This run uses the IHP SG13G2 PDK with a modified .lib file. The gates' delay, capacitance and power values were changed, so the results differ from those of the original IHP SG13G2. The other PDK files (.lef, .gds, wire RC) are unchanged.

--- src/rtl/pcc_pkg.sv ---
// Shared definitions for the PCC receive path: controller states, flit-type
// constants and the flit classifier.
package pcc_pkg;

  localparam int unsigned PCC_DATAW = 66;
  localparam logic [1:0]  PCC_FTYPE_CANCEL = 2'b11;
  localparam int unsigned PCC_HDR_BIT = PCC_DATAW - 1;

  typedef enum logic [1:0] {
    ST_IDLE,
    ST_STREAM,
    ST_DRAIN
  } pcc_state_e;

  typedef enum logic [1:0] {
    FLIT_NONE,
    FLIT_HDR,
    FLIT_PAYLOAD,
    FLIT_CANCEL
  } pcc_flit_e;

  function automatic int unsigned hdr_bit_idx(input int unsigned dataw);
    return dataw - 1;
  endfunction

  // Cancel wins over the header flag, so a cancel may carry either flag value.
  function automatic pcc_flit_e classify(input logic       flit_valid,
                                         input logic       hdr_bit,
                                         input logic [1:0] ftype);
    pcc_flit_e kind;
    kind = FLIT_NONE;
    if (flit_valid) begin
      if (ftype == PCC_FTYPE_CANCEL) kind = FLIT_CANCEL;
      else if (hdr_bit)              kind = FLIT_HDR;
      else                           kind = FLIT_PAYLOAD;
    end
    return kind;
  endfunction

endpackage

--- src/rtl/pcc_rx_ctrl_if.sv ---
// Payload stream from the receive controller toward the local sink.
interface pcc_rx_ctrl_if #(
  parameter int unsigned DW = 63
);
  logic [DW-1:0] data;
  logic          valid;
  logic          last;
  logic          ready;

  modport master (output data, output valid, output last, input ready);
  modport slave  (input data, input valid, input last, output ready);
endinterface

--- src/rtl/pcc_rx_fifo2.sv ---
// Two-entry payload FIFO with last tag; flush has priority over push and pop.
module pcc_rx_fifo2 #(
  parameter int unsigned W = 63
) (
  input  logic         clk,
  input  logic         reset,
  input  logic         push,
  input  logic [W-1:0] push_data,
  input  logic         push_last,
  input  logic         pop_req,
  input  logic         flush,
  output logic [W-1:0] head_data,
  output logic         head_last,
  output logic [1:0]   count,
  output logic         full,
  output logic         empty
);

  logic [1:0][W-1:0] mem_q, mem_d;
  logic [1:0]        last_q, last_d;
  logic              wr_q, wr_d;
  logic              rd_q, rd_d;
  logic [1:0]        count_q, count_d;
  logic              pop;
  logic              do_push;

  assign full  = (count_q == 2'd2);
  assign empty = (count_q == 2'd0);
  assign count = count_q;
  assign head_data = mem_q[rd_q];
  assign head_last = last_q[rd_q];
  assign pop     = pop_req && !empty && !flush;
  assign do_push = push && !flush && (!full || pop);

  always_comb begin
    mem_d   = mem_q;
    last_d  = last_q;
    wr_d    = wr_q;
    rd_d    = rd_q;
    count_d = count_q;
    if (flush) begin
      wr_d    = 1'b0;
      rd_d    = 1'b0;
      count_d = 2'd0;
    end else begin
      if (pop) rd_d = ~rd_q;
      if (do_push) begin
        mem_d[wr_q]  = push_data;
        last_d[wr_q] = push_last;
        wr_d         = ~wr_q;
      end
      case ({do_push, pop})
        2'b10:   count_d = count_q + 2'd1;
        2'b01:   count_d = count_q - 2'd1;
        default: count_d = count_q;
      endcase
    end
  end

  always_ff @(posedge clk or negedge reset) begin
    if (!reset) begin
      mem_q   <= '0;
      last_q  <= '0;
      wr_q    <= 1'b0;
      rd_q    <= 1'b0;
      count_q <= 2'd0;
    end else begin
      mem_q   <= mem_d;
      last_q  <= last_d;
      wr_q    <= wr_d;
      rd_q    <= rd_d;
      count_q <= count_d;
    end
  end

endmodule

--- src/rtl/pcc_rx_ctrl.sv ---
// Receive-side sequencer for the PCC local IP port: tracks one circuit transfer
// from header to last payload and reports pack/fail/cancel back to the router.
module pcc_rx_ctrl
  import pcc_pkg::*;
#(
  parameter int unsigned DATAW = 66,
  parameter int unsigned LENW  = 8,
  parameter int unsigned TMO   = 255
) (
  input  logic             clk,
  input  logic             reset,
  input  logic [DATAW-1:0] PCC_ip_data_i,
  input  logic             PCC_ip_stb_i,
  input  logic             PCC_ip_fwd_i,
  pcc_rx_ctrl_if.master    sink,
  output logic             PCC_ip_pack_o,
  output logic             PCC_ip_fail_o,
  output logic             PCC_ip_cancel_o,
  output logic             PCC_ip_suspend_o,
  output logic             busy_o
);

  localparam int unsigned HDR_BIT = hdr_bit_idx(DATAW);
  localparam int unsigned PAYW    = DATAW - 3;
  localparam int unsigned TMRW    = $clog2(TMO + 1);

  pcc_state_e      state_q, state_d;
  logic [LENW-1:0] rem_q, rem_d;
  logic [TMRW-1:0] timer_q, timer_d;
  logic [TMRW-1:0] timer_inc;
  logic            pack_q, pack_d;
  logic            fail_q, fail_d;
  logic            cancel_q, cancel_d;

  pcc_flit_e       kind;
  logic [LENW-1:0] hdr_len;
  logic            push, push_last, flush;
  logic            sink_pop;
  logic [PAYW-1:0] head_data;
  logic            head_last;
  logic [1:0]      fifo_count;
  logic            fifo_full, fifo_empty;

  assign kind = classify(PCC_ip_stb_i && !PCC_ip_fwd_i,
                         PCC_ip_data_i[HDR_BIT],
                         PCC_ip_data_i[DATAW-2:DATAW-3]);
  assign hdr_len   = PCC_ip_data_i[LENW-1:0];
  assign sink_pop  = !fifo_empty && sink.ready;
  assign timer_inc = timer_q + TMRW'(1);

  pcc_rx_fifo2 #(.W(PAYW)) u_fifo (
    .clk       (clk),
    .reset     (reset),
    .push      (push),
    .push_data (PCC_ip_data_i[PAYW-1:0]),
    .push_last (push_last),
    .pop_req   (sink.ready),
    .flush     (flush),
    .head_data (head_data),
    .head_last (head_last),
    .count     (fifo_count),
    .full      (fifo_full),
    .empty     (fifo_empty)
  );

  always_comb begin
    state_d   = state_q;
    rem_d     = rem_q;
    timer_d   = timer_q;
    pack_d    = 1'b0;
    fail_d    = 1'b0;
    cancel_d  = 1'b0;
    push      = 1'b0;
    push_last = 1'b0;
    flush     = 1'b0;
    case (state_q)
      ST_IDLE: begin
        if (kind == FLIT_HDR) begin
          if (hdr_len != '0) begin
            rem_d   = hdr_len;
            timer_d = '0;
            state_d = ST_STREAM;
          end else begin
            fail_d = 1'b1;
          end
        end
      end
      ST_STREAM: begin
        if (kind == FLIT_CANCEL) begin
          cancel_d = 1'b1;
          flush    = 1'b1;
          state_d  = ST_IDLE;
        end else if (kind == FLIT_HDR) begin
          fail_d  = 1'b1;
          flush   = 1'b1;
          state_d = ST_IDLE;
        end else if (kind == FLIT_PAYLOAD) begin
          // A push into a full FIFO is only legal when the head leaves this cycle.
          if (fifo_full && !sink_pop) begin
            fail_d  = 1'b1;
            flush   = 1'b1;
            state_d = ST_IDLE;
          end else begin
            push    = 1'b1;
            rem_d   = rem_q - LENW'(1);
            timer_d = '0;
            if (rem_q == LENW'(1)) begin
              push_last = 1'b1;
              state_d   = ST_DRAIN;
            end
          end
        end else begin
          timer_d = timer_inc;
          if (timer_inc == TMRW'(TMO)) begin
            timer_d = '0;
            fail_d  = 1'b1;
            flush   = 1'b1;
            state_d = ST_IDLE;
          end
        end
      end
      ST_DRAIN: begin
        if (kind == FLIT_CANCEL) begin
          cancel_d = 1'b1;
          flush    = 1'b1;
          state_d  = ST_IDLE;
        end else if (kind == FLIT_HDR || kind == FLIT_PAYLOAD) begin
          fail_d  = 1'b1;
          flush   = 1'b1;
          state_d = ST_IDLE;
        end else if (sink_pop && head_last) begin
          pack_d  = 1'b1;
          state_d = ST_IDLE;
        end
      end
      default: state_d = ST_IDLE;
    endcase
  end

  always_ff @(posedge clk or negedge reset) begin
    if (!reset) begin
      state_q  <= ST_IDLE;
      rem_q    <= '0;
      timer_q  <= '0;
      pack_q   <= 1'b0;
      fail_q   <= 1'b0;
      cancel_q <= 1'b0;
    end else begin
      state_q  <= state_d;
      rem_q    <= rem_d;
      timer_q  <= timer_d;
      pack_q   <= pack_d;
      fail_q   <= fail_d;
      cancel_q <= cancel_d;
    end
  end

  assign sink.data  = head_data;
  assign sink.valid = !fifo_empty;
  assign sink.last  = head_last && !fifo_empty;

  assign PCC_ip_pack_o    = pack_q;
  assign PCC_ip_fail_o    = fail_q;
  assign PCC_ip_cancel_o  = cancel_q;
  assign PCC_ip_suspend_o = (fifo_count == 2'd2);
  assign busy_o           = (state_q != ST_IDLE);

endmodule

--- src/flat_wrapper.sv ---
// flat-port wrapper written by rule: the top's interface ports become plain ports
module pcc_rx_ctrl_flat import pcc_pkg::*;
#(
  parameter int unsigned DATAW = 66,
  parameter int unsigned LENW  = 8,
  parameter int unsigned TMO   = 255
)
  (clk, reset, PCC_ip_data_i, PCC_ip_stb_i, PCC_ip_fwd_i, PCC_ip_pack_o, PCC_ip_fail_o, PCC_ip_cancel_o, PCC_ip_suspend_o, busy_o, sink_data, sink_valid, sink_last, sink_ready);
  pcc_rx_ctrl_if #(.DW(DATAW-3)) sink_i ();
  input  logic clk;
  input  logic reset;
  input  logic [DATAW-1:0] PCC_ip_data_i;
  input  logic PCC_ip_stb_i;
  input  logic PCC_ip_fwd_i;
  output logic PCC_ip_pack_o;
  output logic PCC_ip_fail_o;
  output logic PCC_ip_cancel_o;
  output logic PCC_ip_suspend_o;
  output logic busy_o;
  output wire logic [$bits(sink_i.data)-1:0] sink_data;
  output wire logic [$bits(sink_i.valid)-1:0] sink_valid;
  output wire logic [$bits(sink_i.last)-1:0] sink_last;
  input wire logic [$bits(sink_i.ready)-1:0] sink_ready;
  assign sink_data = sink_i.data;
  assign sink_valid = sink_i.valid;
  assign sink_last = sink_i.last;
  assign sink_i.ready = sink_ready;
  pcc_rx_ctrl #(.DATAW(DATAW), .LENW(LENW), .TMO(TMO)) u_core (.clk(clk), .reset(reset), .PCC_ip_data_i(PCC_ip_data_i), .PCC_ip_stb_i(PCC_ip_stb_i), .PCC_ip_fwd_i(PCC_ip_fwd_i), .sink(sink_i), .PCC_ip_pack_o(PCC_ip_pack_o), .PCC_ip_fail_o(PCC_ip_fail_o), .PCC_ip_cancel_o(PCC_ip_cancel_o), .PCC_ip_suspend_o(PCC_ip_suspend_o), .busy_o(busy_o));
endmodule
--- config.mk ---
export PLATFORM = ihp-sg13g2
export DESIGN_NAME = pcc_rx_ctrl_flat
export DESIGN_NICKNAME = d
export VERILOG_FILES = /design/src/rtl/pcc_pkg.sv /design/src/rtl/pcc_rx_ctrl_if.sv /design/src/rtl/pcc_rx_fifo2.sv /design/src/rtl/pcc_rx_ctrl.sv /design/src/flat_wrapper.sv
export SDC_FILE = /design/constraint.sdc
export NUM_CORES = 1
export LEC_CHECK = 0
export BUFFER_PORTS_ARGS = -buffer_cell sg13g2_buf_2
export CORE_MARGIN = 20
export CORE_UTILIZATION = 40
export CTS_BUF_LIST = sg13g2_buf_16
export DETAILED_ROUTE_END_ITERATION = 8
export LIB_FILES = /design/modified/sg13g2_stdcell_typ_1p20V_25C.lib
export SETUP_SLACK_MARGIN = 0.2
export SYNTH_ARGS = -nofsm -noshare
export SYNTH_HDL_FRONTEND = slang
export SYNTH_HIERARCHICAL = 1
export SYNTH_SLANG_ARGS = --single-unit
--- constraint.sdc ---
create_clock -name clk -period 2.3 [get_ports clk]
set_input_delay 0 -clock clk [delete_from_list [all_inputs] [get_ports clk]]
set_output_delay 0 -clock clk [all_outputs]
set_load 0.02 [all_outputs]
--- ihp-sg13g2_excerpts/config.mk ---
# Excerpt of ihp-sg13g2/config.mk
# A value set with ?= is a default, which the design's own settings replace.
export DONT_USE_CELLS += \
sg13g2_lgcp_1 \
sg13g2_sighold \
sg13g2_slgcp_1 \
sg13g2_dfrbp_2
export CORE_MARGIN ?= 17.5
export PLACE_DENSITY ?= 0.65
export MIN_ROUTING_LAYER    ?= Metal2
export MAX_ROUTING_LAYER    ?= Metal5
--- ihp-sg13g2_excerpts/tech.lef ---
# Excerpt of ihp-sg13g2/lef/sg13g2_tech.lef
LAYER Metal2
  TYPE ROUTING ;
  DIRECTION VERTICAL ;
  PITCH 0.48 ;
  WIDTH 0.20 ;
END Metal2
LAYER Metal3
  TYPE ROUTING ;
  DIRECTION HORIZONTAL ;
  PITCH 0.42 ;
  WIDTH 0.20 ;
END Metal3
LAYER Metal4
  TYPE ROUTING ;
  DIRECTION VERTICAL ;
  PITCH 0.48 ;
  WIDTH 0.20 ;
END Metal4
LAYER Metal5
  TYPE ROUTING ;
  DIRECTION HORIZONTAL ;
  PITCH 0.42 ;
  WIDTH 0.20 ;
END Metal5
# Excerpt of ihp-sg13g2/lef/sg13g2_stdcell.lef
SITE CoreSite
  CLASS CORE ;
  SIZE 0.48 BY 3.78 ;
END CoreSite
--- ihp-sg13g2_excerpts/setRC.tcl ---
# Excerpt of ihp-sg13g2/setRC.tcl
# kohm/um and pF/um, for estimates until the routed wires are extracted.
set_layer_rc -layer Metal2 -resistance 2.53519E-03 -capacitance 1.69121E-04
set_layer_rc -layer Metal3 -resistance 1.54329E-03 -capacitance 1.82832E-04
set_layer_rc -layer Metal4 -resistance 6.31424E-04 -capacitance 1.66454E-04
set_layer_rc -layer Metal5 -resistance 6.84051E-04 -capacitance 8.57431E-05
set_wire_rc -signal -resistance 2.07259E-03 -capacitance 1.73072E-04
set_wire_rc -clock -resistance 2.48603E-03 -capacitance 1.44812E-04
--- ihp-sg13g2_excerpts/modified/cells.lib ---
/* Modified .lib (not the original IHP SG13G2 values) */
/* Excerpt of the modified library that the flow read. It holds, for a selection of cell families,
   the type with the most instances after synthesis of run 1. Some cells of the worst setup path
   after layout of run 1 are included. Some of that path's arcs have their delay table, with only
   the index points near the path's slews and loads. Where several tables fit an arc's edges, the
   slowest sets its delay; tables that set no delay on this path are left out. Further tables are
   examples, with their first few index points only. Other cells, attributes and tables are omitted.
   */
/* /design/modified/sg13g2_stdcell_typ_1p20V_25C.lib (modified) */
library (sg13g2_stdcell_typ_1p20V_25C) {
  delay_model : table_lookup;
  capacitive_load_unit (1,pf);
  leakage_power_unit : "1pW";
  time_unit : "1ns";
  voltage_unit : "1V";
  nom_voltage : 1.2;
  power_lut_template (POWER_7x7ds1) {
    variable_1 : input_transition_time;
    variable_2 : total_output_net_capacitance;
  }
  lu_table_template (TIMING_DELAY_7x7ds1) {
    variable_1 : input_net_transition;
    variable_2 : total_output_net_capacitance;
  }
  power_lut_template (passive_POWER_7x1ds1) {
    variable_1 : input_transition_time;
  }
  cell (sg13g2_a21o_1) {
    area : 12.7008;
    pin (X) {
      direction : "output";
      function : "((A1*A2)+B1)";
      timing () {
        related_pin : "A2";
        timing_sense : positive_unate;
        timing_type : combinational;
        when : "!B1";
        cell_fall (TIMING_DELAY_7x7ds1) {
          index_1 ("0.0186, 0.0966");
          index_2 ("0.0234, 0.039, 0.0648");
          values ( \
            "0.219494, 0.267613, 0.344697", \
            "0.261933, 0.30997, 0.387184" \
          );
        }
      }
    }
    pin (A1) {
      direction : "input";
      capacitance : 0.00293499;
      rise_capacitance : 0.00292678;
      fall_capacitance : 0.00294321;
    }
    pin (A2) {
      direction : "input";
      capacitance : 0.00303193;
      rise_capacitance : 0.0030795;
      fall_capacitance : 0.00298434;
    }
    pin (B1) {
      direction : "input";
      capacitance : 0.00284216;
      rise_capacitance : 0.00291164;
      fall_capacitance : 0.00277269;
    }
  }
  cell (sg13g2_a21oi_1) {
    area : 9.072;
    cell_leakage_power : 289.627;
    pin (Y) {
      direction : "output";
      function : "!((A1*A2)+B1)";
    }
    pin (A1) {
      direction : "input";
      capacitance : 0.00325503;
      rise_capacitance : 0.00322479;
      fall_capacitance : 0.00328527;
    }
    pin (A2) {
      direction : "input";
      capacitance : 0.00329345;
      rise_capacitance : 0.00334349;
      fall_capacitance : 0.00324341;
    }
    pin (B1) {
      direction : "input";
      capacitance : 0.00310855;
      rise_capacitance : 0.0031847;
      fall_capacitance : 0.00303241;
    }
  }
  cell (sg13g2_and2_1) {
    area : 9.072;
    cell_leakage_power : 183.021;
    pin (X) {
      direction : "output";
      function : "(A*B)";
    }
    pin (A) {
      direction : "input";
      capacitance : 0.00322905;
      rise_capacitance : 0.00323135;
      fall_capacitance : 0.00322674;
    }
    pin (B) {
      direction : "input";
      capacitance : 0.00322087;
      rise_capacitance : 0.00328866;
      fall_capacitance : 0.00315308;
    }
  }
  cell (sg13g2_and3_2) {
    area : 12.7008;
    pin (X) {
      direction : "output";
      function : "(A*B*C)";
      timing () {
        related_pin : "C";
        timing_sense : positive_unate;
        timing_type : combinational;
        cell_rise (TIMING_DELAY_7x7ds1) {
          index_1 ("0.0966, 0.174, 0.3294");
          index_2 ("0.0468, 0.078, 0.1296");
          values ( \
            "0.185607, 0.220224, 0.27557", \
            "0.203943, 0.238621, 0.293984", \
            "0.233984, 0.268988, 0.32449" \
          );
        }
      }
    }
    pin (A) {
      direction : "input";
      capacitance : 0.00324416;
      rise_capacitance : 0.00323943;
      fall_capacitance : 0.0032489;
    }
    pin (B) {
      direction : "input";
      capacitance : 0.00320543;
      rise_capacitance : 0.00326495;
      fall_capacitance : 0.0031459;
    }
    pin (C) {
      direction : "input";
      capacitance : 0.00321036;
      rise_capacitance : 0.00328417;
      fall_capacitance : 0.00313654;
    }
  }
  cell (sg13g2_buf_2) {
    area : 9.072;
    cell_leakage_power : 439.339;
    pin (X) {
      direction : "output";
      function : "A";
      timing () {
        related_pin : "A";
        timing_sense : positive_unate;
        timing_type : combinational;
        cell_rise (TIMING_DELAY_7x7ds1) {
          index_1 ("0.0186, 0.0966, 0.174");
          index_2 ("0.001, 0.0468, 0.078");
          values ( \
            "0.045976, 0.103486, 0.139373", \
            "0.0766769, 0.135073, 0.170921", \
            "0.0965411, 0.156152, 0.192055" \
          );
        }
      }
    }
    pin (A) {
      direction : "input";
      capacitance : 0.00285499;
      rise_capacitance : 0.00290267;
      fall_capacitance : 0.00280732;
    }
  }
  cell (sg13g2_dfrbpq_1) {
    area : 48.9888;
    cell_leakage_power : 1250.76;
    pin (Q) {
      direction : "output";
      function : "IQ";
      timing () {
        related_pin : "CLK";
        timing_sense : non_unate;
        timing_type : rising_edge;
        cell_rise (TIMING_DELAY_7x7ds1) {
          index_1 ("0.0186, 0.0966, 0.174");
          index_2 ("0.0234, 0.039");
          values ( \
            "0.225987, 0.270169", \
            "0.264896, 0.309197", \
            "0.290955, 0.335244" \
          );
        }
      }
    }
    pin (CLK) {
      direction : "input";
      capacitance : 0.00409913;
      rise_capacitance : 0.00439464;
      fall_capacitance : 0.00375436;
      internal_power () {
        rise_power (passive_POWER_7x1ds1) {
          index_1 ("0.0186, 0.0966");
          values ( \
            "0.0115991, 0.0111935" \
          );
        }
      }
    }
    pin (D) {
      direction : "input";
      capacitance : 0.00210104;
      rise_capacitance : 0.0020861;
      fall_capacitance : 0.00211599;
    }
    pin (RESET_B) {
      direction : "input";
      capacitance : 0.00752826;
      rise_capacitance : 0.00754295;
      fall_capacitance : 0.007516;
    }
    ff (IQ,IQN) {
      clear : "RESET_B'";
      clocked_on : "CLK";
      next_state : "D";
    }
  }
  cell (sg13g2_inv_1) {
    area : 5.4432;
    cell_leakage_power : 78.124;
    pin (Y) {
      direction : "output";
      function : "!(A)";
      timing () {
        related_pin : "A";
        timing_sense : negative_unate;
        timing_type : combinational;
        cell_fall (TIMING_DELAY_7x7ds1) {
          index_1 ("0.0186, 0.0966, 0.174");
          index_2 ("0.001, 0.0234");
          values ( \
            "0.0202815, 0.0735912", \
            "0.0404779, 0.120207", \
            "0.0514149, 0.154933" \
          );
        }
      }
    }
    pin (A) {
      direction : "input";
      capacitance : 0.00335492;
      rise_capacitance : 0.00341546;
      fall_capacitance : 0.00329438;
    }
  }
  cell (sg13g2_mux2_1) {
    area : 18.144;
    cell_leakage_power : 601.067;
    pin (X) {
      direction : "output";
      function : "(!S*A0)+(S*A1)";
      timing () {
        related_pin : "S";
        timing_sense : negative_unate;
        timing_type : combinational;
        when : "(A0 * !A1)";
        cell_fall (TIMING_DELAY_7x7ds1) {
          index_1 ("0.0186, 0.0966");
          index_2 ("0.001, 0.0234");
          values ( \
            "0.144151, 0.212871", \
            "0.178872, 0.247517" \
          );
        }
      }
      internal_power () {
        related_pin : "S";
        rise_power (POWER_7x7ds1) {
          index_1 ("0.0186, 0.0966, 0.174");
          index_2 ("0.001, 0.0234");
          values ( \
            "0.0106198, 0.0110651", \
            "0.010513, 0.0109357", \
            "0.0104764, 0.0108163" \
          );
        }
      }
    }
    pin (A0) {
      direction : "input";
      capacitance : 0.00361472;
      rise_capacitance : 0.00366991;
      fall_capacitance : 0.0035595;
    }
    pin (A1) {
      direction : "input";
      capacitance : 0.00374999;
      rise_capacitance : 0.00380497;
      fall_capacitance : 0.00369502;
    }
    pin (S) {
      direction : "input";
      capacitance : 0.0065654;
      rise_capacitance : 0.00662557;
      fall_capacitance : 0.00650524;
    }
  }
  cell (sg13g2_nand2b_2) {
    area : 14.5152;
    pin (Y) {
      direction : "output";
      function : "!(!A_N*B)";
      timing () {
        related_pin : "A_N";
        timing_sense : positive_unate;
        timing_type : combinational;
        cell_rise (TIMING_DELAY_7x7ds1) {
          index_1 ("0.0186, 0.0966, 0.174");
          index_2 ("0.001, 0.0468");
          values ( \
            "0.0536413, 0.107622", \
            "0.0847781, 0.139255", \
            "0.105814, 0.161185" \
          );
        }
      }
    }
    pin (A_N) {
      direction : "input";
      capacitance : 0.00318954;
      rise_capacitance : 0.00323653;
      fall_capacitance : 0.00314256;
    }
    pin (B) {
      direction : "input";
      capacitance : 0.00814271;
      rise_capacitance : 0.00827715;
      fall_capacitance : 0.00800826;
    }
  }
  cell (sg13g2_nand3_1) {
    area : 9.072;
    cell_leakage_power : 180.473;
    pin (Y) {
      direction : "output";
      function : "!(A*B*C)";
    }
    pin (A) {
      direction : "input";
      capacitance : 0.00417567;
      rise_capacitance : 0.00422782;
      fall_capacitance : 0.00412351;
    }
    pin (B) {
      direction : "input";
      capacitance : 0.00436376;
      rise_capacitance : 0.00451662;
      fall_capacitance : 0.0042109;
    }
    pin (C) {
      direction : "input";
      capacitance : 0.0043198;
      rise_capacitance : 0.00449536;
      fall_capacitance : 0.00414423;
    }
  }
  cell (sg13g2_nor2_1) {
    area : 7.2576;
    cell_leakage_power : 143.458;
    pin (Y) {
      direction : "output";
      function : "!(A+B)";
    }
    pin (A) {
      direction : "input";
      capacitance : 0.00316231;
      rise_capacitance : 0.00313267;
      fall_capacitance : 0.00319195;
    }
    pin (B) {
      direction : "input";
      capacitance : 0.00303582;
      rise_capacitance : 0.00311248;
      fall_capacitance : 0.00295915;
    }
  }
  cell (sg13g2_nor2b_1) {
    area : 9.072;
    pin (Y) {
      direction : "output";
      function : "!(A+!B_N)";
      timing () {
        related_pin : "A";
        timing_sense : negative_unate;
        timing_type : combinational;
        cell_rise (TIMING_DELAY_7x7ds1) {
          index_1 ("0.0966, 0.174");
          index_2 ("0.001, 0.0234");
          values ( \
            "0.0739827, 0.258267", \
            "0.0896827, 0.300739" \
          );
        }
      }
    }
    pin (A) {
      direction : "input";
      capacitance : 0.00304042;
      rise_capacitance : 0.00311728;
      fall_capacitance : 0.00296356;
    }
    pin (B_N) {
      direction : "input";
      capacitance : 0.00235657;
      rise_capacitance : 0.00238798;
      fall_capacitance : 0.00232517;
    }
  }
  cell (sg13g2_o21ai_1) {
    area : 9.072;
    cell_leakage_power : 206.423;
    pin (Y) {
      direction : "output";
      function : "!((A1+A2)*B1)";
      timing () {
        related_pin : "A1";
        timing_sense : negative_unate;
        timing_type : combinational;
        cell_fall (TIMING_DELAY_7x7ds1) {
          index_1 ("0.0186, 0.0966, 0.174");
          index_2 ("0.001, 0.0234, 0.039");
          values ( \
            "0.0653432, 0.199351, 0.290595", \
            "0.103229, 0.248943, 0.340846", \
            "0.126739, 0.29088, 0.386415" \
          );
        }
      }
      internal_power () {
        related_pin : "B1";
        rise_power (POWER_7x7ds1) {
          index_1 ("0.0186, 0.0966");
          index_2 ("0.001, 0.0234, 0.039");
          values ( \
            "0.00188149, 0.00245205, 0.00244358", \
            "0.0017111, 0.00218983, 0.00223313" \
          );
        }
      }
    }
    pin (A1) {
      direction : "input";
      capacitance : 0.00428187;
      rise_capacitance : 0.00439951;
      fall_capacitance : 0.00416423;
    }
    pin (A2) {
      direction : "input";
      capacitance : 0.00424256;
      rise_capacitance : 0.00447998;
      fall_capacitance : 0.00400515;
    }
    pin (B1) {
      direction : "input";
      capacitance : 0.00407623;
      rise_capacitance : 0.00419052;
      fall_capacitance : 0.00396194;
    }
  }
  cell (sg13g2_or3_1) {
    area : 12.7008;
    cell_leakage_power : 203.611;
    pin (X) {
      direction : "output";
      function : "(A+B+C)";
      timing () {
        related_pin : "A";
        timing_sense : positive_unate;
        timing_type : combinational;
        cell_rise (TIMING_DELAY_7x7ds1) {
          index_1 ("0.0186, 0.0966");
          index_2 ("0.001, 0.0234, 0.039");
          values ( \
            "0.0632653, 0.129553, 0.172389", \
            "0.103333, 0.170007, 0.212804" \
          );
        }
      }
    }
    pin (A) {
      direction : "input";
      capacitance : 0.00365786;
      rise_capacitance : 0.00367278;
      fall_capacitance : 0.00364296;
    }
    pin (B) {
      direction : "input";
      capacitance : 0.00356396;
      rise_capacitance : 0.00361578;
      fall_capacitance : 0.00351214;
    }
    pin (C) {
      direction : "input";
      capacitance : 0.00338834;
      rise_capacitance : 0.00352414;
      fall_capacitance : 0.00325256;
    }
  }
  cell (sg13g2_xor2_1) {
    area : 14.5152;
    cell_leakage_power : 223.629;
    pin (X) {
      direction : "output";
      function : "(A^B)";
      timing () {
        related_pin : "A";
        timing_sense : non_unate;
        timing_type : combinational;
        cell_rise (TIMING_DELAY_7x7ds1) {
          index_1 ("0.0186, 0.0966");
          index_2 ("0.001, 0.0234");
          values ( \
            "0.0481555, 0.156347", \
            "0.0716185, 0.183489" \
          );
        }
      }
    }
    pin (A) {
      direction : "input";
      capacitance : 0.00781357;
      rise_capacitance : 0.00790656;
      fall_capacitance : 0.00772056;
    }
    pin (B) {
      direction : "input";
      capacitance : 0.00698443;
      rise_capacitance : 0.00709481;
      fall_capacitance : 0.00687405;
    }
  }
}
Results with the modified .lib:
# The excerpt's cells in the synthesized netlist of run 1
# synth_cell_usage
cell_type	count	total_area_um2
mux2_1	192	3483.6
dfrbpq_1	153	7495.3
o21ai_1	23	208.7
nand3_1	19	172.4
inv_1	17	92.5
nor2_1	13	94.3
a21oi_1	12	108.9
buf_2	11	99.8
nor2b_1	9	81.6
a21o_1	6	76.2
or3_1	5	63.5
and2_1	4	36.3
nand2b_2	3	43.5
xor2_1	2	29.0
types not in the excerpt (16)	86	975.9
total	555	13061.6

# Cell delays on the worst setup path of the routed design of run 1
# Loads are pin plus wire capacitance. Wire resistance can move a delay away from a plain table lookup.
# layout_path_start
path_type	flip-flop to flip-flop
launch_clk_at_ns	0.2262
# layout_arcs
cell_type	arc	edges	input_wire_delay_ns	input_slew_ns	output_load_pF	arc_delay_ns
dfrbpq_1	CLK -> Q	rise -> rise	0.0000	0.0173	0.0320	0.2494
nand2b_2	A_N -> Y	rise -> rise	0.0004	0.1378	0.0096	0.1063
inv_1	A -> Y	rise -> fall	0.0000	0.0321	0.0209	0.0749
a221oi_1	B2 -> Y	fall -> rise	0.0003	0.0728	0.0086	0.2603
buf_1	A -> X	rise -> rise	0.0001	0.2288	0.0083	0.1116
o21ai_1	A1 -> Y	rise -> fall	0.0001	0.0398	0.0047	0.0984
a21o_1	A2 -> X	fall -> fall	0.0000	0.0680	0.0263	0.2551
nor2b_1	A -> Y	fall -> rise	0.0005	0.1241	0.0079	0.1396
and3_2	C -> X	rise -> rise	0.0001	0.1225	0.0601	0.2058
buf_2	A -> X	rise -> rise	0.0012	0.1065	0.0201	0.1036
buf_2	A -> X	rise -> rise	0.0002	0.0436	0.0515	0.1184
mux2_1	S -> X	rise -> fall	0.0011	0.0915	0.0044	0.1870
# layout_capture
arrival_ns	2.1407
required_time_ns	2.4072
slack_ns	0.2665

Results with the modified .lib:
==> results.md, run 1 <==
Synth:
- Counting every net in the synthesized netlist gives 626.
- The count of distinct cell types in the synthesized netlist is 30.
- The count of mapped cells out of synthesis is 555.
- The top flip-flop cell by instance count after synthesis is dfrbpq_1.
- By area the synthesized netlist is led by dfrbpq_1 57%, mux2_1 27%, o21ai_1 1.6%, nand3_1 1.3%, buf_8 1.3%.
- dfrbpq_1 takes more of the synthesized area than any other cell.
- The warning count from the yosys run is 5.
- The post-synthesis instance area is 13,100 um^2.
- The number of flip-flops and latches in the synthesized netlist is 153.
- For this run, the register share of the synthesized area comes to 0.574.
- The share of synthesized area in the top cell type comes to 0.574.
- A synthesized cell averages 23.5 um^2.

STA:
- The max-fanout violation count is 1.
- The total count of max-transition violations in the final report is 0.
- Setup repair after global routing left no endpoint under its margin.
- For the finished layout, the period the worst path requires is 2.03 ns.
- Across all setup checks in the final design, the least slack found is 0.267 ns.
- The aggregate negative setup slack is 0 ns.
- At the pin with the least slew margin, the transition time is 0.480 ns.
- The count of final hold-check violations is 0.
- The relative max-transition margin is 0.808.
- The maximum operating frequency is 492 MHz.
- Setup violations remaining at the end of the flow were counted as 0.
- Across the routed clock network, the largest skew measured is 0.0164 ns.
- Of the available clock period, the critical path in the final layout requires 0.884.

Worst setup path:
- The worst register-to-register path has a depth of 11.
- The worst setup path is launched from a flip-flop.
- The standard cell with the maximum stage delay on the critical path is a221oi_1.
- The worst flop-to-flop path startpoint is u_core/u_fifo/count[0]$_DFFE_PN0P_.
- The register-to-register path setup slack is 0.27 ns.
- By startpoint and endpoint, the worst setup path is classified as reg -> reg.
- The cell family contributing the most delay on the critical path is compound AO/OA/AOI/OAI gates.
- The critical path goes through nand2b_2, inv_1, a221oi_1, buf_1, o21ai_1, a21o_1, nor2b_1, and3_2, buf_2, buf_2, mux2_1.
- The largest fanout on the critical path is 7.
- The worst stage delay on the critical path is 0.26 ns.
- Data arrives at the worst endpoint at 2.14 ns.
- The worst flop-to-flop path endpoint is u_core/u_fifo/mem_q[103]$_DFFE_PN0P_.
- STA classifies the critical path endpoint as a flip-flop.
- Among the stages of the critical path, the cell type that occurs most often is buf_2.
- The depth of the critical timing path with buffers and inverters included is 11.
- The required time at the worst-slack endpoint is 2.41 ns.
- The number of buffer and inverter instances along the worst setup path is 4.

Floorplan:
- The area of the core is 32,100 um^2.
- The height of the chip is 221 um.
- For this configuration, the core starts out at a cell density of 0.407.
- The flow inserted 0 tap cells.
- The floorplan has 47 rows.
- For this design the top-level I/O count stands at 141.
- The total die area is 48,700 um^2.
- In this run the horizontal extent of the chip is 221 um.

Layout:
- The register area is 7500 um^2.
- 0 antenna diodes ended up in the layout.
- The number of nets in the layout is 924.
- Counting the fill cells in the layout gives 1,572.
- The ratio of cells with drive above 1 in the final layout is 0.258.
- The final instance count without filler cells is 858.
- The multi-input combinational cells in the finished layout cover a total of 5090 um^2.
- Relative to the synthesized area, the layout overhead comes to 37.0%.

Drt:
- The vias per cell is 6.23.
- The routed wire length is 26,800 um.
- In the routed design, unresolved DRC markers number 0.
- After the first detailed-routing iteration, the DRC count stood at 200.
- After detailed routing, the average wire length per cell comes to 31.3 um.
- The count of antenna-violating nets left after detailed routing is 0.
- The first TritonRoute pass finished after 4 iterations.
- The detailed router placed 5,344 vias in this run.

Global route:
- The global routing usage on Metal4 is 0.
- The overall fraction of global-route tracks in use is 0.0735.
- Global routing finished with a remaining overflow of 0.
- In the global route stage, Metal3 resource usage came out at 0.122.
- The layer flagged by global routing as most heavily used is Metal2.
- The number of antenna violations at the first check in global routing came to 0.
- The first global-routing pass estimated 41,300 um of wire.
- The Metal2 track utilization from global routing is 0.178.
- Entering global routing, the biggest net connects 17 pins.
- The number of global-route vias before repair is 5,959.

Placement:
- After legalization and detailed placement, the total HPWL measured 19,500 um.
- Routability-driven placement finished with a final weighted congestion of 0.524.
- Timing analysis after detailed placement gives a worst setup slack of 0.122 ns.
- Once placement completed, the tool counted placed cells totaling 736.
- The count of input and output buffers is 140.

Clock tree:
- The clock root buffer is buf_16.
- Counting along the longest clock path gives a buffer depth of 3.
- CTS saw 153 sinks.
- For the worst-skew pair, the clock arrives at the later sink with an insertion delay of 0.24 ns.
- After clock tree synthesis, the clock-pin slew on the worst setup and hold paths is 0.02 ns.
- The number of CTS-inserted buffers is 49.
- TritonCTS built the clock tree.
- In this run the number of H-tree levels came out at 5.

Status:
- The flow ran to the end, but the final reports show violations.
- The checks that failed: fanout limit.

Min path:
- The terminating pin of the worst hold path is u_core/PCC_ip_cancel_o$_DFF_PN0_.
- The path class of the lowest-slack min-delay path is in -> reg.
- The critical hold path startpoint is PCC_ip_data_i[63].
- The worst hold path depth is 4.

Pwr:
- The analysis attributes to cell leakage a power of 2400 nW.
- The power per unit of standard cell area is 867 nW/um^2.
- The worst-case IR drop observed on VDD is 11.0 mV.

Flow run:
- The max capacitance violation total is 0.
==> tightest hold or removal path: cells and delay by family <==
family                 cells  cell delay, ns
AOI/OAI and AO/OA          1            0.04
and+or+nand+nor            2            0.12
buffers and inverters      1            0.06
==> layout make-up <==
type,instances,share of cell area
repair buffers,277,0.165
clock buffers,49,0.124
flip-flops and latches,153,0.419
clock inverters,7,0.00213
multi-input cells,355,0.284
inverters,17,0.00517
==> layout by cell type, fill, tap and decap left out, drive strengths merged, types with 12 or more instances in the layout <==
master       count
nor2            13
nand2           16
o21ai           23
mux2           192
nand3           19
a21oi           12
inv             24
dfrbpq         153
dlygate4sd3     64
buf            262
==> cell usage after synthesis (8+ instances only) <==
| master | n |
|---|---|
| inv_1 | 17 |
| nand2_1 | 16 |
| mux2_1 | 192 |
| nand2b_1 | 8 |
| buf_2 | 11 |
| dfrbpq_1 | 153 |
| nor2_1 | 13 |
| a21oi_1 | 12 |
| o21ai_1 | 23 |
| nand3_1 | 19 |
| nor2b_1 | 9 |
==> cell families (layout without fill, tap and decap cells) <==
logic type | after synthesis | after routing | synth area share
buf+inv | 47 | 350 | 0.0368
mux | 192 | 192 | 0.267
simple gates | 108 | 108 | 0.0789
flops | 153 | 153 | 0.574
compound gates | 53 | 53 | 0.0415
xor+xnor | 2 | 2 | 0.00222
==> state kept, by name, summed over array words and instances (netlist names) <==
register / cells
u_core/PCC_ip_cancel_o: 1
u_core/rem_q: 8
u_core/u_fifo/last_q: 2
u_core/u_fifo/count: 2
u_core/PCC_ip_fail_o: 1
u_core/u_fifo/rd_q: 1
u_core/u_fifo/mem_q: 126
u_core/timer_q: 8
u_core/u_fifo/wr_q: 1
u_core/state_q: 2
u_core/PCC_ip_pack_o: 1
==> through the flow <==
step / area, um^2 / power (mW) / hold slack (ns) / utilization
finish: 17900 / 15.5 / 0.0361 / 0.558
global placement: 14500 / 8.47 / 0.196 / 0.454
global route: 17900 / 16.0 / 0.0490 / 0.558
detailed placement: 14500 / 8.53 / 0.200 / 0.454
CTS: 17900 / 15.6 / 0.0157 / 0.557
floorplan: 13100 / 7.32 / 0.0989 / -
==> layer usage <==
| layer | up-vias | routed length, um | part of all wire |
|---|---|---|---|
| Metal5 | - | 0 | 0 |
| Metal4 | 0 | 310 | 0.012 |
| Metal3 | 62 | 12500 | 0.46 |
| Metal2 | 2562 | 14100 | 0.52 |
| Metal1 | 2720 | - | - |
==> power by group <==
| group | total [mW] | switching [mW] | internal (mW) |
|---|---|---|---|
| sequential | 5.52 | 0.404 | 5.12 |
| combinational | 3.10 | 1.24 | 1.86 |
| clock | 6.89 | 1.28 | 5.61 |
| total | 15.5 | 2.93 | 12.6 |
==> worst max path at each step <==
| stage | start | endpoint |
|---|---|---|
| global route | u_core/u_fifo/count[0]$_DFFE_PN0P_ | u_core/u_fifo/mem_q[103]$_DFFE_PN0P_ |
| detailed placement | u_core/u_fifo/count[1]$_DFFE_PN0P_ | u_core/u_fifo/mem_q[87]$_DFFE_PN0P_ |
| global placement | u_core/u_fifo/count[1]$_DFFE_PN0P_ | u_core/u_fifo/mem_q[85]$_DFFE_PN0P_ |
| CTS | u_core/u_fifo/count[1]$_DFFE_PN0P_ | u_core/u_fifo/mem_q[53]$_DFFE_PN0P_ |
| finish | u_core/u_fifo/count[0]$_DFFE_PN0P_ | u_core/u_fifo/mem_q[103]$_DFFE_PN0P_ |
| floorplan | u_core/u_fifo/count[0]$_DFFE_PN0P_ | u_core/u_fifo/last_q[1]$_DFFE_PN0P_ |
==> timing repair <==
action | in CTS | in global routing
pin swaps | 0 | 2
setup buffers | 0 | 2
gates resized for setup | 5 | 5
setup endpoints to repair | 63 | 116
hold buffers | 64 | 0
endpoints found under the hold margin | 128 | 0
No activity file was read; power rests on OpenSTA's default activity.
==> inputs of run 2 (changes only) <==
Settings changed: CELL_PAD_IN_SITES_DETAIL_PLACEMENT set to 0, CELL_PAD_IN_SITES_GLOBAL_PLACEMENT set to 2, PLACE_DENSITY_LB_ADDON set to 0.1.
Results with the modified .lib:
==> run 2 against run 1 <==
The run still ends with fanout limit unresolved. Combinational power about the same. Die area unchanged. Worst hold slack about the same. Worst setup slack better by 0.11 ns. Sequential power about the same. Non-clock buffer count down 5. Largest cell class unchanged. Critical endpoint is now u_core/u_fifo/mem_q[28]$_DFFE_PN0P_. Critical path type unchanged. Global-route usage about the same.
==> results.md, run 2 (synthesis results as in run 1) <==
Pwr:
- The worst IR drop on VDD was 11.3 mV (was 11.0 mV).
- The power per unit of standard cell area came to 868 nW/um^2 (was 867 nW/um^2).
- The static leakage power is 2370 nW (was 2400 nW).

Drt:
- The count of antenna-violating nets left after detailed routing is 0 (unchanged).
- The routed wire length was 26,600 um (was 26,800 um).
- The count of routing violations after the opening detailed-route iteration is 183 (was 200).
- The average detailed-routed wire length per instance is 31.1 um (was 31.3 um).
- The first-pass iteration count of the detailed router is 4 (unchanged).
- The vias per cell was 6.06 (was 6.23).
- The total DRC errors in the routed layout is 0 (unchanged).
- The via count is 5,170 (was 5,344).

Floorplan:
- The number of tap cells added at floorplan is 0 (unchanged).
- The total die area came to 48,700 um^2 (unchanged).
- The height of the chip came to 221 um (unchanged).
- The number of placement rows is 47 (unchanged).
- The area of the core is 32,100 um^2 (unchanged).
- The die extent in x is 221 um (unchanged).
- The initial standard-cell utilization of the core is 0.407 (unchanged).
- The I/O pin count is 141 (unchanged).

Placement:
- The count of input and output buffers was 140 (unchanged).
- The global placer's final weighted congestion came to 0.488 (was 0.524).
- The HPWL after detailed placement is 20,000 um (was 19,500 um).
- The post-placement setup slack is 0.171 ns (was 0.122 ns).
- The post-placement cell area is 14,500 um^2 (about the same).

Layout:
- Biggest regs: u_core/u_fifo/mem_q x126, u_core/rem_q x8, u_core/timer_q x8 (unchanged).
- Most frequent cells in the layout: 192 x mux2_1, 153 x buf_2, 151 x dfrbpq_1, 64 x dlygate4sd3_1, 51 x buf_1 (was 192 x mux2_1, 155 x buf_2, 152 x dfrbpq_1, 64 x dlygate4sd3_1, 51 x buf_1).
- The most common cell after layout, fill and taps aside was mux2_1 (unchanged).
- The ratio of cells with drive above 1 in the final layout is 0.254 (was 0.258).
- The cell area after layout is 17,800 um^2 (was 17,900 um^2).
- The number of diodes is 0 (unchanged).
- The flip-flop count of the largest register after layout came to 126 (unchanged).
- The number of nets in the layout is 919 (was 924).
- The most flop-heavy register is u_core/u_fifo/mem_q (unchanged).
- The layout overhead on the synthesized area is 36.5% (was 37.0%).
- The count of fill cells added during filler insertion is 1,648 (was 1,572).

Clock tree:
- The clock insertion delay at the later pin of the skew report is 0.24 ns (about the same).
- The CTS tree is built (unchanged).
- The number of CTS-inserted buffers was 49 (unchanged).
- The clock-pin transition on the worst setup and hold timing paths came to 0.02 ns (about the same).
- The maximum clock path buffer count is 3 (unchanged).
- The number of H-tree branching levels came to 5 (unchanged).
- The clock root buffer is buf_16 (unchanged).
- The sink count of the clock tree is 153 (unchanged).

Worst setup path:
- The launching element type of the critical path is a flip-flop (unchanged).
- The largest fanout on the critical path was 8 (was 7).
- The kind of end point of the critical path is a flip-flop (unchanged).
- The data arrival at the endpoint of the critical path is 2.03 ns (was 2.14 ns).
- The required time at the worst-slack endpoint was 2.41 ns (about the same).
- The depth of the most critical reg-to-reg path is 12 (was 11).
- The critical path class is reg -> reg (unchanged).

Min path:
- The worst hold path depth is 4 (unchanged).
- The path class of the lowest-slack min-delay path is in -> reg (unchanged).

Global route:
- The number of antenna violations at the first check in global routing came to 0 (unchanged).
- The global-route wire length before repair came to 41,000 um (was 41,300 um).
- The number of global-route vias before repair came to 5,823 (was 5,959).
- The global routing usage on Metal4 is 0.000182 (was 0).
- The global routing Metal3 resource utilization is 0.117 (was 0.122).
- The pin count of the biggest net entering global routing was 17 (unchanged).
- The routing layer with the top usage in global route is Metal2 (unchanged).
- The overall fraction of global-route tracks in use is 0.0731 (was 0.0735).
- The total global routing overflow was 0 (unchanged).
- The Metal2 track utilization from global routing is 0.183 (was 0.178).

STA:
- Setup repair after global routing missed its margin: no (unchanged).
- The relative max-transition margin was 0.789 (was 0.808).
- The maximum operating frequency is 520 MHz (was 492 MHz).
- The minimum clock period is 1.92 ns (was 2.03 ns).
- The number of setup violations in the final report was 0 (unchanged).
- The count of final hold-check violations was 0 (unchanged).
- The ratio of final minimum period to clock period came to 0.836 (was 0.884).
- The final critical-path setup slack is 0.377 ns (was 0.267 ns).
- The actual transition at the worst max-transition pin is 0.529 ns (was 0.480 ns).
- The post-route clock skew is 0.00685 ns (was 0.0164 ns).
- The aggregate negative setup slack is 0 ns (unchanged).
- The post-route worst hold slack is 0.0362 ns (was 0.0361 ns).
- The total count of max-transition violations in the final report is 0 (unchanged).
- The max-fanout violation count came to 1 (unchanged).

Flow run:
- The max capacitance violation total is 0 (unchanged).

Status:
- Result of the run: finished, violations left (unchanged).
- Failing checks: fanout limit (unchanged).
==> run 2: cell count changes in the layout (fill, tap and decap cells not counted), sizes merged <==
cell | before | now
buf | 262 | 257
==> run 2: path summary, 6_finish.rpt <==
check / start / endpoint / slack (ns)
worst max-delay path: u_core/u_fifo/count[0]$_DFFE_PN0P_ / u_core/u_fifo/mem_q[28]$_DFFE_PN0P_ / 0.38
worst min-delay path: PCC_ip_data_i[63] / u_core/PCC_ip_cancel_o$_DFF_PN0_ / 0.04
worst max register to register: u_core/u_fifo/count[0]$_DFFE_PN0P_ / u_core/u_fifo/mem_q[28]$_DFFE_PN0P_ / 0.38
worst min register to register: u_core/u_fifo/mem_q[37]$_DFFE_PN0P_ / u_core/u_fifo/mem_q[37]$_DFFE_PN0P_ / 0.33
max in group asynchronous: reset / u_core/u_fifo/mem_q[119]$_DFFE_PN0P_ / 1.25
min in group asynchronous: reset / u_core/u_fifo/mem_q[73]$_DFFE_PN0P_ / 0.29
==> run 2: power breakdown <==
group,internal (mW),switching [mW],total (mW)
clock,5.61,1.28,6.89
sequential,5.12,0.390,5.51
combinational,1.85,1.23,3.08
total,12.6,2.89,15.5
==> run 2: worst max-delay path, stage by stage, from the launching register on <==
cell and delay [ns]:
dfrbpq_2 0.23, nand2b_2 0.09, inv_1 0.07, a221oi_1 0.20, buf_1 0.10, buf_1 0.09
nand3_1 0.12, inv_1 0.07, o21ai_1 0.13, nor3_2 0.19, buf_4 0.15, buf_2 0.15
mux2_1 0.21
==> run 2: cell type report <==
class / instances / area (um^2) / area share
flip-flops and latches: 153 / 7500 / 0.421
multi-input cells: 355 / 5090 / 0.285
repair buffers: 272 / 2890 / 0.162
clock buffers: 49 / 2220 / 0.125
inverters: 17 / 92.5 / 0.00519
clock inverters: 7 / 38.1 / 0.00214
==> run 2: through the flow <==
step | utilization | total power, mW | instances
after floorplan | - | 7.32 | 555
after global placement | 0.452 | 8.49 | 732
after detailed placement | 0.452 | 8.53 | 732
after CTS | 0.555 | 15.6 | 852
after global routing | 0.556 | 15.9 | 853
final | 0.556 | 15.5 | 853
==> run 2: metal layers <==
layer,vias to the layer above,wire length (um)
Metal5,-,0
Metal4,0,73
Metal3,22,12000
Metal2,2441,14400
Metal1,2707,-
==> run 2: timing repair <==
| action | CTS | global route |
|---|---|---|
| pin swaps | 0 | 2 |
| endpoints found under the hold margin | 127 | 0 |
| hold buffers | 64 | 0 |
| resized for setup | 4 | 8 |
| setup buffers | 0 | 1 |
| endpoints found under the setup margin | 20 | 116 |
